<file path="src/rtl/dotmatrix_if.sv">
// Bus between the game logic (master) and the dot-matrix scan driver (slave).
//   master drives: wr_en, wr_row, wr_data, swap_req, brightness
//   slave drives : swap_ack, frame_start and the panel pins
//                  rclk/rsdi (row shifter), cclk/csdi (column shifter), le, oeb
interface dotmatrix_if #(
    parameter int ROWS     = 16,
    parameter int COLS     = 16,
    parameter int BRIGHT_W = 4
);
    localparam int RW = (ROWS > 1) ? $clog2(ROWS) : 1;

    logic                wr_en;
    logic [RW-1:0]       wr_row;
    logic [COLS-1:0]     wr_data;
    logic                swap_req;
    logic [BRIGHT_W-1:0] brightness;

    logic                swap_ack;
    logic                frame_start;
    logic                rclk;
    logic                rsdi;
    logic                cclk;
    logic                csdi;
    logic                le;
    logic                oeb;

    modport master (
        output wr_en, wr_row, wr_data, swap_req, brightness,
        input  swap_ack, frame_start, rclk, rsdi, cclk, csdi, le, oeb
    );

    modport slave (
        input  wr_en, wr_row, wr_data, swap_req, brightness,
        output swap_ack, frame_start, rclk, rsdi, cclk, csdi, le, oeb
    );
endinterface

</file>
<file path="src/rtl/dotmatrix_scanner.sv">
// Row/column scan driver for shift-register LED dot-matrix panels.
// Double-buffered ROWS x COLS 1-bit framebuffer; the game logic writes rows
// into the back bank and requests a swap, which is applied only at the frame
// boundary so frames never tear.
// Per line: shift COLS column bits (MSB = leftmost first), latch them while
// stepping the walking-zero row select, then display with PWM brightness.
// Ports:
//   clk    - system clock
//   reset  - synchronous, active-high
//   bus    - dotmatrix_if.slave: write port, swap handshake, brightness,
//            frame/swap pulses and panel pins (all outputs registered)
module dotmatrix_scanner #(
    parameter int ROWS          = 16,
    parameter int COLS          = 16,
    parameter int DWELL_W       = 12,
    parameter int BRIGHT_W      = 4,
    parameter int ROW_PAIR_SWAP = 1
) (
    input  logic       clk,
    input  logic       reset,
    dotmatrix_if.slave bus
);
    localparam int BASE = 2 * COLS + 2;
    localparam int LINE = BASE + (1 << DWELL_W);
    localparam int LT_W = $clog2(LINE);
    localparam int RW   = (ROWS > 1) ? $clog2(ROWS) : 1;
    localparam int CW   = (COLS > 1) ? $clog2(COLS) : 1;

    // scan counters and bank control
    logic [LT_W-1:0] lt_q, lt_d;
    logic [RW-1:0]   r_q, r_d;
    logic            front_q, front_d;
    logic            pend_q, pend_d;
    logic            swp_q, swp_d;

    // framebuffer: [bank][row][col], no reset so contents survive a reset
    logic [1:0][ROWS-1:0][COLS-1:0] fb_q;

    // registered outputs
    logic rclk_q, rclk_d;
    logic rsdi_q, rsdi_d;
    logic cclk_q, cclk_d;
    logic csdi_q, csdi_d;
    logic le_q, le_d;
    logic oeb_q, oeb_d;
    logic ack_q, ack_d;
    logic fs_q, fs_d;

    logic                last_lt, last_row, do_swap;
    logic [RW-1:0]       p;
    logic [CW-1:0]       col;
    logic [BRIGHT_W-1:0] dtop;

    always_comb begin
        last_lt  = (lt_q == LT_W'(LINE - 1));
        last_row = (r_q == RW'(ROWS - 1));
        lt_d     = last_lt ? '0 : lt_q + 1'b1;
        r_d      = r_q;
        if (last_lt)
            r_d = last_row ? '0 : r_q + 1'b1;

        // swap only on the last cycle of a frame; a request arriving in that
        // same cycle stays pending for the following frame
        do_swap = pend_q && last_lt && last_row;
        pend_d  = do_swap ? bus.swap_req : (pend_q | bus.swap_req);
        front_d = front_q ^ do_swap;
        swp_d   = do_swap;

        // row-pair wiring fix; an unpaired last row (odd ROWS) maps to itself
        p = r_q;
        if (ROW_PAIR_SWAP != 0 && ((32'(r_q) ^ 32'd1) < ROWS))
            p = r_q ^ RW'(1);

        col  = CW'(COLS - 1) - CW'(lt_q >> 1);
        // top BRIGHT_W bits of the display-window offset drive the PWM compare
        dtop = BRIGHT_W'((lt_q - LT_W'(BASE)) >> (DWELL_W - BRIGHT_W));

        rclk_d = 1'b0;
        cclk_d = 1'b0;
        le_d   = 1'b0;
        oeb_d  = 1'b1;
        rsdi_d = rsdi_q;
        csdi_d = csdi_q;
        if (lt_q < LT_W'(2 * COLS)) begin
            // data set up on even cycles, clocked in on odd cycles
            if (lt_q[0])
                cclk_d = 1'b1;
            else
                csdi_d = fb_q[front_q][p][col];
        end else if (lt_q == LT_W'(2 * COLS)) begin
            // walking zero: a 0 enters the row shifter only at row 0
            rsdi_d = (r_q != '0);
        end else if (lt_q == LT_W'(2 * COLS + 1)) begin
            rclk_d = 1'b1;
            le_d   = 1'b1;
        end else begin
            oeb_d = !(dtop < bus.brightness);
        end

        fs_d  = (r_q == '0) && (lt_q == '0);
        ack_d = swp_q;  // lands together with the next frame_start
    end

    always_ff @(posedge clk) begin
        if (reset) begin
            lt_q    <= '0;
            r_q     <= '0;
            front_q <= 1'b0;
            pend_q  <= 1'b0;
            swp_q   <= 1'b0;
            rclk_q  <= 1'b0;
            rsdi_q  <= 1'b1;
            cclk_q  <= 1'b0;
            csdi_q  <= 1'b0;
            le_q    <= 1'b0;
            oeb_q   <= 1'b1;
            ack_q   <= 1'b0;
            fs_q    <= 1'b0;
        end else begin
            lt_q    <= lt_d;
            r_q     <= r_d;
            front_q <= front_d;
            pend_q  <= pend_d;
            swp_q   <= swp_d;
            rclk_q  <= rclk_d;
            rsdi_q  <= rsdi_d;
            cclk_q  <= cclk_d;
            csdi_q  <= csdi_d;
            le_q    <= le_d;
            oeb_q   <= oeb_d;
            ack_q   <= ack_d;
            fs_q    <= fs_d;
        end
    end

    // writes always target the current back bank; in the swap cycle that is
    // the bank becoming front, so the write shows up in the new frame
    always_ff @(posedge clk) begin
        if (bus.wr_en && (32'(bus.wr_row) < ROWS))
            fb_q[~front_q][bus.wr_row] <= bus.wr_data;
    end

    assign bus.rclk        = rclk_q;
    assign bus.rsdi        = rsdi_q;
    assign bus.cclk        = cclk_q;
    assign bus.csdi        = csdi_q;
    assign bus.le          = le_q;
    assign bus.oeb         = oeb_q;
    assign bus.swap_ack    = ack_q;
    assign bus.frame_start = fs_q;
endmodule
</file>
<file path="src/flat_wrapper.sv">
// flat-port wrapper written by rule: the top's interface ports become plain ports
module dotmatrix_scanner_flat 
#(
    parameter int ROWS          = 16,
    parameter int COLS          = 16,
    parameter int DWELL_W       = 12,
    parameter int BRIGHT_W      = 4,
    parameter int ROW_PAIR_SWAP = 1
)
  (clk, reset, bus_wr_en, bus_wr_row, bus_wr_data, bus_swap_req, bus_brightness, bus_swap_ack, bus_frame_start, bus_rclk, bus_rsdi, bus_cclk, bus_csdi, bus_le, bus_oeb);
  dotmatrix_if #(.ROWS(ROWS), .COLS(COLS), .BRIGHT_W(BRIGHT_W)) bus_i ();
  input  logic clk;
  input  logic reset;
  input wire logic [$bits(bus_i.wr_en)-1:0] bus_wr_en;
  input wire logic [$bits(bus_i.wr_row)-1:0] bus_wr_row;
  input wire logic [$bits(bus_i.wr_data)-1:0] bus_wr_data;
  input wire logic [$bits(bus_i.swap_req)-1:0] bus_swap_req;
  input wire logic [$bits(bus_i.brightness)-1:0] bus_brightness;
  output wire logic [$bits(bus_i.swap_ack)-1:0] bus_swap_ack;
  output wire logic [$bits(bus_i.frame_start)-1:0] bus_frame_start;
  output wire logic [$bits(bus_i.rclk)-1:0] bus_rclk;
  output wire logic [$bits(bus_i.rsdi)-1:0] bus_rsdi;
  output wire logic [$bits(bus_i.cclk)-1:0] bus_cclk;
  output wire logic [$bits(bus_i.csdi)-1:0] bus_csdi;
  output wire logic [$bits(bus_i.le)-1:0] bus_le;
  output wire logic [$bits(bus_i.oeb)-1:0] bus_oeb;
  assign bus_i.wr_en = bus_wr_en;
  assign bus_i.wr_row = bus_wr_row;
  assign bus_i.wr_data = bus_wr_data;
  assign bus_i.swap_req = bus_swap_req;
  assign bus_i.brightness = bus_brightness;
  assign bus_swap_ack = bus_i.swap_ack;
  assign bus_frame_start = bus_i.frame_start;
  assign bus_rclk = bus_i.rclk;
  assign bus_rsdi = bus_i.rsdi;
  assign bus_cclk = bus_i.cclk;
  assign bus_csdi = bus_i.csdi;
  assign bus_le = bus_i.le;
  assign bus_oeb = bus_i.oeb;
  dotmatrix_scanner #(.ROWS(ROWS), .COLS(COLS), .DWELL_W(DWELL_W), .BRIGHT_W(BRIGHT_W), .ROW_PAIR_SWAP(ROW_PAIR_SWAP)) u_core (.clk(clk), .reset(reset), .bus(bus_i));
endmodule
</file>
<file path="config.mk">
export PLATFORM = asap7
export DESIGN_NAME = dotmatrix_scanner_flat
export DESIGN_NICKNAME = d
export VERILOG_FILES = /design/src/rtl/dotmatrix_if.sv /design/src/rtl/dotmatrix_scanner.sv /design/src/flat_wrapper.sv
export SDC_FILE = /design/constraint.sdc
export NUM_CORES = 1
export LEC_CHECK = 0
export BUFFER_PORTS_ARGS = -buffer_cell BUFx2_ASAP7_75t_R
export CAP_MARGIN = 20
export CORE_AREA = 1 1 26 26.2
export CORNER = TC
export CTS_BUF_LIST = BUFx2_ASAP7_75t_R
export CTS_CLUSTER_DIAMETER = 30
export DETAILED_ROUTE_END_ITERATION = 16
export DIE_AREA = 0 0 27 27.2
export GPL_ROUTABILITY_DRIVEN = 0
export GPL_TIMING_DRIVEN = 0
export PLACE_DENSITY = 0.83
export SLEW_MARGIN = 20
export SYNTH_ARGS = -nofsm -noshare
export SYNTH_HDL_FRONTEND = slang
export SYNTH_SLANG_ARGS = --single-unit
</file>
<file path="constraint.sdc">
# times in ps, capacitances in fF
create_clock -name clk -period 398 [get_ports clk]
set_clock_uncertainty 10 [all_clocks]
set_input_delay 59.7 -clock clk [delete_from_list [all_inputs] [get_ports clk]]
set_output_delay 59.7 -clock clk [all_outputs]
set_load 5 [all_outputs]
</file>
* Word level (Yosys, flattened, before mapping)
Cells that the tools add are included.
** Storage, ports and cells
- Bits in registers :: 539
- Output and inout port bits :: 8
- Logic and storage cells :: 99
- Bits of input ports :: 28
** Operators by class
- Muxes and demuxes :: 16
- Equal/unequal tests :: 4
- Bitwise logic cells :: 6
- Add/subtract/negate cells :: 4
- Magnitude comparators :: 10
- Reductions and logical operators :: 15
** Operators by type and width (count)
- 256-bit 2-to-1 mux :: 3
- 512-bit bitwise mux :: 1
- 256-bit demux with 1-bit select :: 1
- 16-bit binary-select mux with 4-bit select :: 1
- 16-bit demux with 4-bit select :: 1
- 16-bit 2-to-1 mux :: 2
- 13-bit by 6-bit equality test with 1-bit output, second input constant :: 2
- 4-bit by 5-bit < comparator with 1-bit output, second input constant :: 4
- 13-bit by 1-bit adder with 13-bit output, second input constant :: 1
- 13-bit equality test, second input constant :: 1
- 13-bit zero test :: 1
- 13-bit by 6-bit < comparator with 1-bit output, second input constant :: 1
- 12-bit by 6-bit subtractor with 12-bit output, second input constant :: 1
- 1-bit logical AND :: 5
- 1-bit 2-to-1 mux :: 5
- 4-bit by 1-bit adder with 4-bit output, second input constant :: 1
- 1-bit binary-select mux with 4-bit select :: 1
- 4-bit equality test, second input constant :: 1
- 4-bit by 1-bit >= comparator with 1-bit output, second input constant :: 1
- 4-bit zero test :: 1
- 1-bit by 2-bit < comparator with 1-bit output, second input constant :: 2
- 4-bit < comparator :: 1
- 4-bit 2-to-1 mux :: 1
- 1-bit NOT :: 4
- other kinds (10) :: 12

* Logic depth before layout (Yosys ltp)
Gate-level depths: netlist of run 1.
- Depth in word-level cells :: 7
- Gate-level depth with buffers :: 11

* Worst setup path before layout of run 1
OpenSTA, ideal clock, no wires.
- Path type :: register to register
- From :: register u_core.front_q
- To :: register u_core.csdi_q (netlist: u_core.bus.csdi)
- Data required time :: 381.7 ps
- Arrival :: 351.8 ps
- Cell stages (with the launch flop) :: 11
- Period minus slack after synthesis :: 368.1 ps
- Path slack :: 29.9 ps
- Path through :: DFFHQNx1 BUFx6f BUFx6f BUFx3 NAND2x1 OA211x2 OR3x1 AO33x2 OA33x2 OR4x1 AO32x1
** On the way
- Longest elaborated chain between the ends :: 6
** Ends and longest elaborated chain
- from (decl) :: line dotmatrix_scanner.sv:32 : logic front_q, front_d;
- from (signal assigned) :: line dotmatrix_scanner.sv:122 : front_q <= front_d;
- 256-bit 2-to-1 mux (not written as such) (2 in a row) :: line dotmatrix_scanner.sv:89 : csdi_d = fb_q[front_q][p][col];
- 16-bit binary-select mux with 4-bit select :: line dotmatrix_scanner.sv:89
- 16-bit 2-to-1 mux (not written as such) :: line dotmatrix_scanner.sv:89
- 1-bit binary-select mux with 4-bit select :: line dotmatrix_scanner.sv:89
- 1-bit 2-to-1 mux (not written as such) :: line dotmatrix_scanner.sv:89
- to (signal assigned) :: line dotmatrix_scanner.sv:128 : csdi_q <= csdi_d;
- to (decl) :: line dotmatrix_scanner.sv:43 : logic csdi_q, csdi_d;
Every way passes these cells. The select of a mux whose other input is x is not followed.
A chain may end at the register's enable or synchronous reset.

* Worst setup path after layout of run 1
Ends and elaborated chain as after synthesis.

==> flow_summary.ini, run 1 <==
[cts]
clock_sinks = 539
clk_pin_slew_ps = 27
root_buffer = BUFx2
cts_tree = done
clk_latency_ps = 131
cts.path.max_buffers = 3
cts-buffers-inserted = 91
htreeDepth = 3

[setup_path]
worst-path-stages = 11
crit_path_top_delay_cell = DFFHQNx2
crit_path_max_incr_delay_ps = 63
reg2reg_depth = 11
worstPathMaxFanout = 10
path_buf_inv = 4
crit_arrival_ps = 547
crit_type = flop to flop
crit_path_end_kind = flop
crit_family = simple AND/OR/NAND/NOR gates
critPathRequiredTime_ps = 506
path_cells = BUFx6f -> INVx3 -> BUFx4f -> BUFx4f -> AO21x1 -> AOI211x1 -> OR4x1 -> AND3x1 -> OA211x2 -> OR4x1 -> AO32x1
start_kind = flop

[logic_synthesis]
synth_fp_nets = 2851
yosysTopAreaCell = DFFHQNx1
yosysMostFrequentCell = DFFHQNx1
synth_seq_cells = 539
netlist_instances = 2823
async_reset_ff_share_pct = 0
ys_seq_area_share_pct = 43.29
yosysWarnings = 1
ys_top_cells_by_area = DFFHQNx1 (43%), AO21x1 (10%), NOR2x1 (9.4%)
yosys.cell_types.count = 34
synth_area_sq_um = 363.1
syn_area_per_cell_sq_um = 0.1286
ys.flop_type = DFFHQNx1
yosysTopAreaCellShare_pct = 43.29
synth_common_cells = DFFHQNx1 (539), AO21x1 (433), NOR2x1 (392), NAND2x1 (341), BUFx2 (234)

[floorplan]
die_w_um = 27
die-area_sq_um = 734.4
rows = 93
start_util_pct = 57.96
dieHeight_um = 27.20
core_sq_um = 626.4
io_pins = 36

[sta]
finalHoldViolations = 0
worst_pin_slew_ps = 99.00
final.min_clock_period_ps = 439.0
max_freq_mhz = 2278
min_period_over_period_pct = 110.3
relSlewSlack_pct = 69.06
rsz0062_at_grt = true
finalSetupViolCount = 57
fin_ws_ps = -40.99
maxSlewViolCount = 0

[min_path]
hold_path_class = primary input to flop
whs_path_depth = 5

[drt]
drtIter0Drc = 1021
wire_per_inst_um = 3.847
dr.pass1.iters = 4
vias = 29710
drc = 0
wl_m4_um = 2883
drt-m2-wl_um = 3314
viasPerCell = 9.043
routed_wl_um = 12640
m3WireLength_um = 5462
detail-route-antenna-nets = 0

[finish]
num-fill-cells = 2982
fin_cells = 3286
diodes = 0
area_growth_pct = 8.457
nets = 3073
drive_gt1_share_pct = 33.61

[outcome]
status = complete, but fails checks
violations = setup timing

[placed_design]
dp_slack_ps = -67.38
dpl.cell_count = 3044
port_buffers = 35
dp_hpwl_um = 8623

[power_and_ir_drop]
leakagePower_nw = 398.1
ir_worst_vdd_mv = 2.750
p_per_area_nw_per_um2 = 8745

[global_route]
gr-total-overflow = 0
grt_max_degree = 13
grt_usage_pct = 20.10
grt_first_pass_wirelength_um = 16990
grt_pass1_vias = 25190

[flow_run]
max_cap_violations = 0
tightest hold or removal path, delay by kind of cell:
family | cells | cell delay [ps]
buf+inv | 1 | 19
simple gates | 3 | 67
compound gates | 1 | 16
placed cells by master (no fill, tap or decap), types with 2 or more instances in the layout:
| cell | instances |
|---|---|
| INVx2 | 21 |
| MAJx2 | 2 |
| AO21x1 | 433 |
| OA33x2 | 5 |
| OR3x1 | 22 |
| XOR2x2 | 2 |
| AOI211x1 | 32 |
| BUFx4f | 17 |
| DFFHQNx1 | 534 |
| BUFx3 | 54 |
| AO221x1 | 16 |
| OR2x2 | 71 |
| NAND2x1 | 340 |
| OAI21x1 | 33 |
| OA31x2 | 3 |
| BUFx2 | 401 |
| OA221x2 | 7 |
| AO33x2 | 19 |
| AND2x2 | 61 |
| OR4x1 | 41 |
| AND4x1 | 9 |
| AND3x2 | 4 |
| AND3x1 | 29 |
| OR5x1 | 6 |
| OA21x2 | 155 |
| INVx1 | 163 |
| BUFx12f | 12 |
| AND4x2 | 4 |
| XNOR2x2 | 4 |
| DFFHQNx2 | 5 |
| INVx3 | 2 |
| OA211x2 | 165 |
| AO22x1 | 2 |
| AO32x1 | 2 |
| AND5x1 | 3 |
| BUFx6f | 24 |
| NOR2x1 | 391 |
sequential cells by signal, summed over array words and instances, names as in the netlist:
| signal | cells |
|---|---|
| u_core.ack_d | 1 |
| u_core.bus.cclk | 1 |
| u_core.bus.csdi | 1 |
| u_core.bus.frame_start | 1 |
| u_core.bus.oeb | 1 |
| u_core.bus.rclk | 1 |
| u_core.bus.rsdi | 1 |
| u_core.bus.swap_ack | 1 |
| u_core.fb_q | 512 |
| u_core.front_q | 1 |
| u_core.lt_q | 13 |
| u_core.pend_q | 1 |
| u_core.r_q | 4 |
metrics by stage:
step	utilization, %	power [mW]	instance area, sq um	TNS [ps]	hold WS [ps]
3_5_place_dp	59.23	2.551	371.0	-19144	39.99
4_1_cts	62.56	3.398	391.9	-22.91	0.7651
3_3_place_gp	59.23	2.540	371.0	-19547	40.20
5_1_grt	62.86	3.497	393.8	-57.24	0.2373
6_report	62.86	3.444	393.8	-227.9	5.062
2_1_floorplan	-	2.463	363.1	0	37.69
per-layer routing:
| metal | share of wire (%) | up-vias | global-route usage [%] |
|---|---|---|---|
| M7 | 0.0079 | - | 0 |
| M6 | 1.3 | 2 | 1.145 |
| M5 | 6.5 | 99 | 8.005 |
| M4 | 23 | 652 | 13.64 |
| M3 | 43 | 3616 | 37.03 |
| M2 | 26 | 15410 | 40.41 |
| M1 | - | 9938 | - |
what timing repair did:
item	CTS	global route
endpoints found under the setup margin	515	318
gates resized for setup	157	26
setup buffers	8	4
pin swaps	4	7
endpoints found under the hold margin	152	21
cloned	4	0
hold buffers	65	13
layout make-up:
type | count | area, sq um | area share [%]
plain buffers | 253 | 23.68 | 6.013
clock buffers | 127 | 9.258 | 2.351
clock inverters | 21 | 1.254 | 0.3184
inverters | 165 | 7.290 | 1.851
multi-input cells | 1866 | 179.9 | 45.69
flip-flops and latches | 539 | 157.2 | 39.93
well taps | 186 | 5.424 | 1.377
repair buffers | 128 | 9.652 | 2.451
repair inverters | 1 | 0.04374 | 0.01111
worst paths after layout:
path               startpoint          endpoint  slack, ps
min                 bus_wr_en  u_core.fb_q[160]          5
max reg2reg    u_core.front_q   u_core.bus.csdi        -41
min reg2reg  u_core.fb_q[165]  u_core.fb_q[165]         55
max            u_core.front_q   u_core.bus.csdi        -41
cell families (layout without fill, tap and decap cells):
logic type / count (synthesis) / count (layout) / share of synthesized area, %
and+or+nand+nor: 985 / 985 / 24.04
AOI/OAI and AO/OA: 873 / 873 / 25.10
DFF: 539 / 539 / 43.29
buffers and inverters: 418 / 695 / 7.232
xor gates and xnor gates: 6 / 6 / 0.2650
adders and majority gates: 2 / 2 / 0.07228
power by group:
part | total (mW) | switching, mW | internal (mW)
Combinational | 0.468 | 0.215 | 0.253
Sequential | 2.05 | 0.152 | 1.90
Clock | 0.926 | 0.599 | 0.327
Note: power is estimated with default switching activity, not from simulation.
==> run 2, diff against run 1 <==
--- a/config.mk
+++ b/config.mk
@@ -5,14 +5,15 @@
 export SDC_FILE = /design/constraint.sdc
 export NUM_CORES = 1
 export LEC_CHECK = 0
+export ABC_AREA = 1
 export BUFFER_PORTS_ARGS = -buffer_cell BUFx2_ASAP7_75t_R
 export CAP_MARGIN = 20
-export CORE_AREA = 1 1 26 26.2
+export CORE_AREA = 1 1 26.7 26.9
 export CORNER = TC
 export CTS_BUF_LIST = BUFx2_ASAP7_75t_R
 export CTS_CLUSTER_DIAMETER = 30
 export DETAILED_ROUTE_END_ITERATION = 16
-export DIE_AREA = 0 0 27 27.2
+export DIE_AREA = 0 0 27.7 27.9
 export GPL_ROUTABILITY_DRIVEN = 0
 export GPL_TIMING_DRIVEN = 0
 export PLACE_DENSITY = 0.83
==> run 2 against run 1 <==
  * The flow still finishes with violations (setup timing)
  * Global-route usage decreased by 0.66 points
  * Count of clock-buffer cells in the layout increased by 5
  * Utilization decreased by 0.34 points
  * Critical path depth increased by 2
  * Hold slack improved by 3.2 ps
  * Flip-flop and latch count unchanged
  * Die area increased by 5.2%
  * Synthesized cell count increased by 8.1%
  * Clock power increased by 2.2%
  * Wire length increased by 0.63%
  * First-iteration DRC count decreased by 31%
  * Maximum frequency increased by 8.9%
  * Critical path type unchanged
  * Critical endpoint unchanged
  * Largest cell class unchanged
==> flow_summary.ini, run 2 <==
[outcome]
status = complete, but fails checks
violations = setup timing

[drt]
viasPerCell = 8.506
wire_per_inst_um = 3.608
vias = 29990
drc = 0
drtIter0Drc = 707
dr.pass1.iters = 5
routed_wl_um = 12720
detail-route-antenna-nets = 0

[sta]
fin_ws_ps = -5.016
rsz0062_at_grt = true
relSlewSlack_pct = 64.40
final.min_clock_period_ps = 403.0
finalSetupViolCount = 21
maxSlewViolCount = 0
whs_ps = 8.260
max_freq_mhz = 2481
finalHoldViolations = 0
min_period_over_period_pct = 101.3
worst_pin_slew_ps = 113.9

[finish]
nets = 3257
largest_reg_flops = 512
drive_gt1_share_pct = 24.88
layout_commonest_cell = NOR2x1
diodes = 0
mostFrequentLayoutCells = NOR2x1 (716), DFFHQNx1 (539), AO21x1 (464)
area_growth_pct = 6.440
fin_cells = 3526
largestRegisters = u_core.fb_q: 512 flops, u_core.lt_q: 13 flops, u_core.r_q: 4 flops
top_register = u_core.fb_q
num-fill-cells = 3365

[global_route]
grt_usage_pct = 19.44
grt_max_degree = 12
m4_usage_pct = 10.69
gr-total-overflow = 0
grt.m3_usage_pct = 37.29
grt_pass1_vias = 25700
m2_usage_pct = 40.40
grt_first_pass_wirelength_um = 17280
top_usage_layer = M2

[placed_design]
dp_hpwl_um = 8859
dpl.cell_count = 3318
port_buffers = 29

[logic_synthesis]
netlist_instances = 3051
ys_top_cells_by_area = DFFHQNx1 (41%), NOR2x1 (16%), AO21x1 (11%)
synth_area_sq_um = 386.5
ys.flop_type = DFFHQNx1
async_reset_ff_share_pct = 0
ys_seq_area_share_pct = 40.67
synth_common_cells = NOR2x1 (717), DFFHQNx1 (539), AO21x1 (464), OA21x2 (228), OAI21x1 (224)
yosysTopAreaCellShare_pct = 40.67
yosysMostFrequentCell = NOR2x1
yosysTopAreaCell = DFFHQNx1
synth_fp_nets = 3079
yosys.cell_types.count = 37
synth_seq_cells = 539
yosysWarnings = 1
syn_area_per_cell_sq_um = 0.1267

[floorplan]
core_sq_um = 657.9
dieHeight_um = 27.90
die-area_sq_um = 772.8
rows = 95
die_w_um = 27.70
start_util_pct = 58.74
io_pins = 36

[cts]
cts.path.max_buffers = 3
htreeDepth = 3
cts-buffers-inserted = 94
clk_latency_ps = 129
cts_tree = done
clk_pin_slew_ps = 26
root_buffer = BUFx2
clock_sinks = 539

[setup_path]
start_kind = flop
crit_path_end_kind = flop
crit_type = flop to flop
crit_arrival_ps = 500
worstPathMaxFanout = 10
critPathRequiredTime_ps = 495

[power_and_ir_drop]
finalPower_mw = 3.500
ir_worst_vdd_mv = 3.071
leakagePower_nw = 400.0
p_per_area_nw_per_um2 = 8508

[min_path]
hold_path_class = primary input to flop

[flow_run]
max_cap_violations = 0
## run 2: stage by stage
stage                     setup WS, ps  area (sq um)  setup TNS [ps]  util [%]
after floorplan                  69.35         386.5               0         -
after global placement          -5.539         395.5          -5.539     60.12
after detailed placement        -5.131         395.5          -5.131     60.12
after CTS                        1.927         409.5               0     62.25
after global routing            -5.057         411.3          -5.127     62.52
final                           -5.016         411.3          -21.55     62.52
## run 2: final timing paths
kind	start	endpoint	slack [ps]	depth (start not counted)
min	bus_wr_data[10]	u_core.fb_q[58]	8	5
min reg2reg	u_core.ack_d	u_core.bus.swap_ack	39	1
max	u_core.r_q[1]	u_core.bus.csdi	-5	13
max reg2reg	u_core.r_q[1]	u_core.bus.csdi	-5	13
## run 2: cell type report
type | count | area [sq um] | area share, %
clock inverters | 23 | 1.371 | 0.3332
flip-flops and latches | 539 | 157.2 | 38.21
inverters | 164 | 7.319 | 1.779
repair buffers | 82 | 6.007 | 1.460
plain buffers | 253 | 22.06 | 5.363
clock buffers | 132 | 9.623 | 2.339
well taps | 238 | 6.940 | 1.687
multi-input cells | 2095 | 200.9 | 48.83
## run 2: power by group
part / switching, mW / internal (mW)
registers: 0.173 / 1.91
logic: 0.204 / 0.263
clock network: 0.607 / 0.340
## run 2: what timing repair did
| item | CTS | global route |
|---|---|---|
| endpoints found under the hold margin | 208 | 39 |
| setup endpoints to repair | 1 | 43 |
| pin swaps | 0 | 2 |
| hold buffers | 41 | 10 |
| setup buffers | 0 | 2 |
| resized for setup | 2 | 40 |
## run 2: worst max-delay path: stages (launching register included)
cell      delay, ps
DFFHQNx1         72
INVx2            25
NOR2x2           33
BUFx3            49
OAI21x1          27
NAND3x1          23
OAI21x1          15
NOR2x1           20
OAI21x1          16
AOI21x1          17
NOR2x1           18
NAND2x1          18
NAND2x1          18
AOI21x1          15
## run 2: cells by family after synthesis
group	after synthesis	share of synthesized area, %
and+or+nand+nor	1060	24.75
DFF	539	40.67
AOI/OAI and AO/OA	1032	27.08
xor gates and xnor gates	3	0.1283
buffers and inverters	417	7.372
## run 2: routing by layer
| layer | vias up | wire length, um |
|---|---|---|
| M1 | 10300 | - |
| M2 | 15850 | 3583 |
| M3 | 3226 | 5729 |
| M4 | 541 | 2576 |
| M5 | 71 | 723 |
| M6 | 15 | 69 |
| M7 | - | 40 |
==> run 3, diff against run 2 <==
--- a/config.mk
+++ b/config.mk
@@ -5,18 +5,18 @@
 export SDC_FILE = /design/constraint.sdc
 export NUM_CORES = 1
 export LEC_CHECK = 0
-export ABC_AREA = 1
 export BUFFER_PORTS_ARGS = -buffer_cell BUFx2_ASAP7_75t_R
 export CAP_MARGIN = 20
-export CORE_AREA = 1 1 26.7 26.9
+export CORE_AREA = 1 1 26 26.2
 export CORNER = TC
 export CTS_BUF_LIST = BUFx2_ASAP7_75t_R
 export CTS_CLUSTER_DIAMETER = 30
+export CTS_CLUSTER_SIZE = 40
 export DETAILED_ROUTE_END_ITERATION = 16
-export DIE_AREA = 0 0 27.7 27.9
+export DIE_AREA = 0 0 27 27.2
 export GPL_ROUTABILITY_DRIVEN = 0
 export GPL_TIMING_DRIVEN = 0
-export PLACE_DENSITY = 0.83
+export PLACE_DENSITY = 0.78
 export SLEW_MARGIN = 20
 export SYNTH_ARGS = -nofsm -noshare
 export SYNTH_HDL_FRONTEND = slang
==> run 3 against run 2 <==
  * The run still ends with setup timing unresolved
  * Highest routed layer unchanged
  * Largest cell class unchanged
  * Final area down 4.8%
  * Sequential share of layout area up 1.9 points
  * Sequential power about the same
  * Utilization hardly changed
  * Wire length up 2.0%
  * Cell count shrank 8.9%
  * Maximum frequency down 7.8%
  * Critical path type unchanged
  * Critical endpoint unchanged
  * Clock power fell by 44%
==> flow_summary.ini, run 3 (synthesized netlist as in run 1, its figures left out) <==
[global_route]
gr-total-overflow = 0
grt_pass1_vias = 24750
grt_usage_pct = 20.53
grt_first_pass_wirelength_um = 17300
grt_max_degree = 41

[cts]
cts_tree = done
cts.path.max_buffers = 3
root_buffer = BUFx2
clk_latency_ps = 142
htreeDepth = 1
clock_sinks = 539
clk_pin_slew_ps = 131
cts-buffers-inserted = 17

[setup_path]
crit_arrival_ps = 586
critPathRequiredTime_ps = 547
crit_type = flop to flop
crit_path_end_kind = flop
worstPathMaxFanout = 10
start_kind = flop

[min_path]
hold_path_class = primary input to flop

[finish]
drive_gt1_share_pct = 32.09
nets = 3055
mostFrequentLayoutCells = DFFHQNx1 (537), AO21x1 (433), NOR2x1 (391)
top_register = u_core.fb_q
fin_cells = 3212
finalInstanceArea_sq_um = 391.6
largest_reg_flops = 512
diodes = 0
num-fill-cells = 3095
largestRegisters = u_core.fb_q: 512 flops, u_core.lt_q: 13 flops, u_core.r_q: 4 flops
final_util_pct = 62.52
layout_commonest_cell = DFFHQNx1
area_growth_pct = 7.867

[placed_design]
dpl.cell_count = 3044
dp_slack_ps = -71.13
dpl_cell_area_sq_um = 371.0
dp_hpwl_um = 8816
port_buffers = 35

[drt]
routed_wl_um = 12980
vias = 29690
viasPerCell = 9.243
drtIter0Drc = 926
detail-route-antenna-nets = 0
dr.pass1.iters = 4
wire_per_inst_um = 4.040
drc = 0

[floorplan]
die-area_sq_um = 734.4
core_sq_um = 626.4
rows = 93
start_util_pct = 57.96
die_w_um = 27
dieHeight_um = 27.20
io_pins = 36

[sta]
finalHoldViolations = 0
rsz0062_at_grt = true
min_period_over_period_pct = 109.9
fin_ws_ps = -39.33
max_freq_mhz = 2287
maxSlewViolCount = 0
final.min_clock_period_ps = 437.3
worst_pin_slew_ps = 136.6
relSlewSlack_pct = 57.31
finalSetupViolCount = 52

[power_and_ir_drop]
ir_worst_vdd_mv = 3.633
p_per_area_nw_per_um2 = 7854
leakagePower_nw = 404.1

[outcome]
violations = setup timing
status = complete, but fails checks

[flow_run]
max_cap_violations = 0
-- run 3: changes by cell type in the layout (fill, tap and decap cells not counted), sizes merged, moves of 23 or more --
cell   delta
NOR2    -330
OAI21   -191
OA211   +164
NAND2   +154
AOI21    -86
OA21     -73
OR4      +41
OR2      +37
AO21     -32
AND2     +23
-- run 3: power by group --
part	internal (mW)	leakage (nW)	switching, mW	total [mW]
clock network	0.0518	1.57	0.476	0.528
registers	1.92	119	0.150	2.07
logic	0.258	284	0.216	0.474
-- run 3: worst max-delay path, cell delays in order, from the launching register on --
cell,delay (ps)
DFFHQNx2,81
BUFx6f,27
BUFx6f,29
BUFx3,40
OA211x2,43
OR3x1,29
AND3x1,23
OR4x1,38
OA211x2,36
OR4x1,45
AO32x1,31
-- run 3: metrics by stage --
stage               hold WS (ps)  TNS (ps)  total power, mW
floorplan                  37.69         0            2.463
finish                     1.261    -271.7            3.076
global placement           39.14    -21050            2.540
detailed placement         39.92    -21049            2.548
global route              0.7108    -321.9            3.116
CTS                       0.5024    -141.5            3.033
-- run 3: layout make-up --
cell class | instances | area (sq um) | area share (%)
flip-flops and latches | 539 | 157.2 | 40.14
repair inverters | 1 | 0.04374 | 0.01117
clock inverters | 1 | 0.4374 | 0.1117
inverters | 165 | 7.305 | 1.865
clock buffers | 17 | 1.239 | 0.3164
multi-input cells | 1866 | 180.0 | 45.97
repair buffers | 184 | 14.65 | 3.741
well taps | 186 | 5.424 | 1.385
plain buffers | 253 | 25.31 | 6.463
-- run 3: worst paths after layout --
check	from	to	slack (ps)	cells after the start
max	u_core.front_q	u_core.bus.csdi	-39	10
min	bus_wr_data[12]	u_core.fb_q[428]	1	7
max reg2reg	u_core.front_q	u_core.bus.csdi	-39	10
min reg2reg	u_core.fb_q[173]	u_core.fb_q[173]	54	2
-- run 3: what timing repair did --
item,CTS,global route
resized for setup,220,34
hold endpoints to repair,539,13
setup endpoints to repair,517,342
pin swaps,17,7
gates cloned,10,0
hold buffers,114,8
setup buffers,18,0
-- run 3: per-layer routing --
| layer | GRT usage (%) | vias up | routed length (um) |
|---|---|---|---|
| M6 | 0.7238 | 8 | 82 |
| M2 | 41.62 | 15610 | 3522 |
| M7 | 0.3585 | - | 20 |
| M5 | 7.562 | 66 | 827 |
| M3 | 38.41 | 3574 | 5626 |
| M4 | 13.44 | 585 | 2898 |
| M1 | - | 9846 | - |
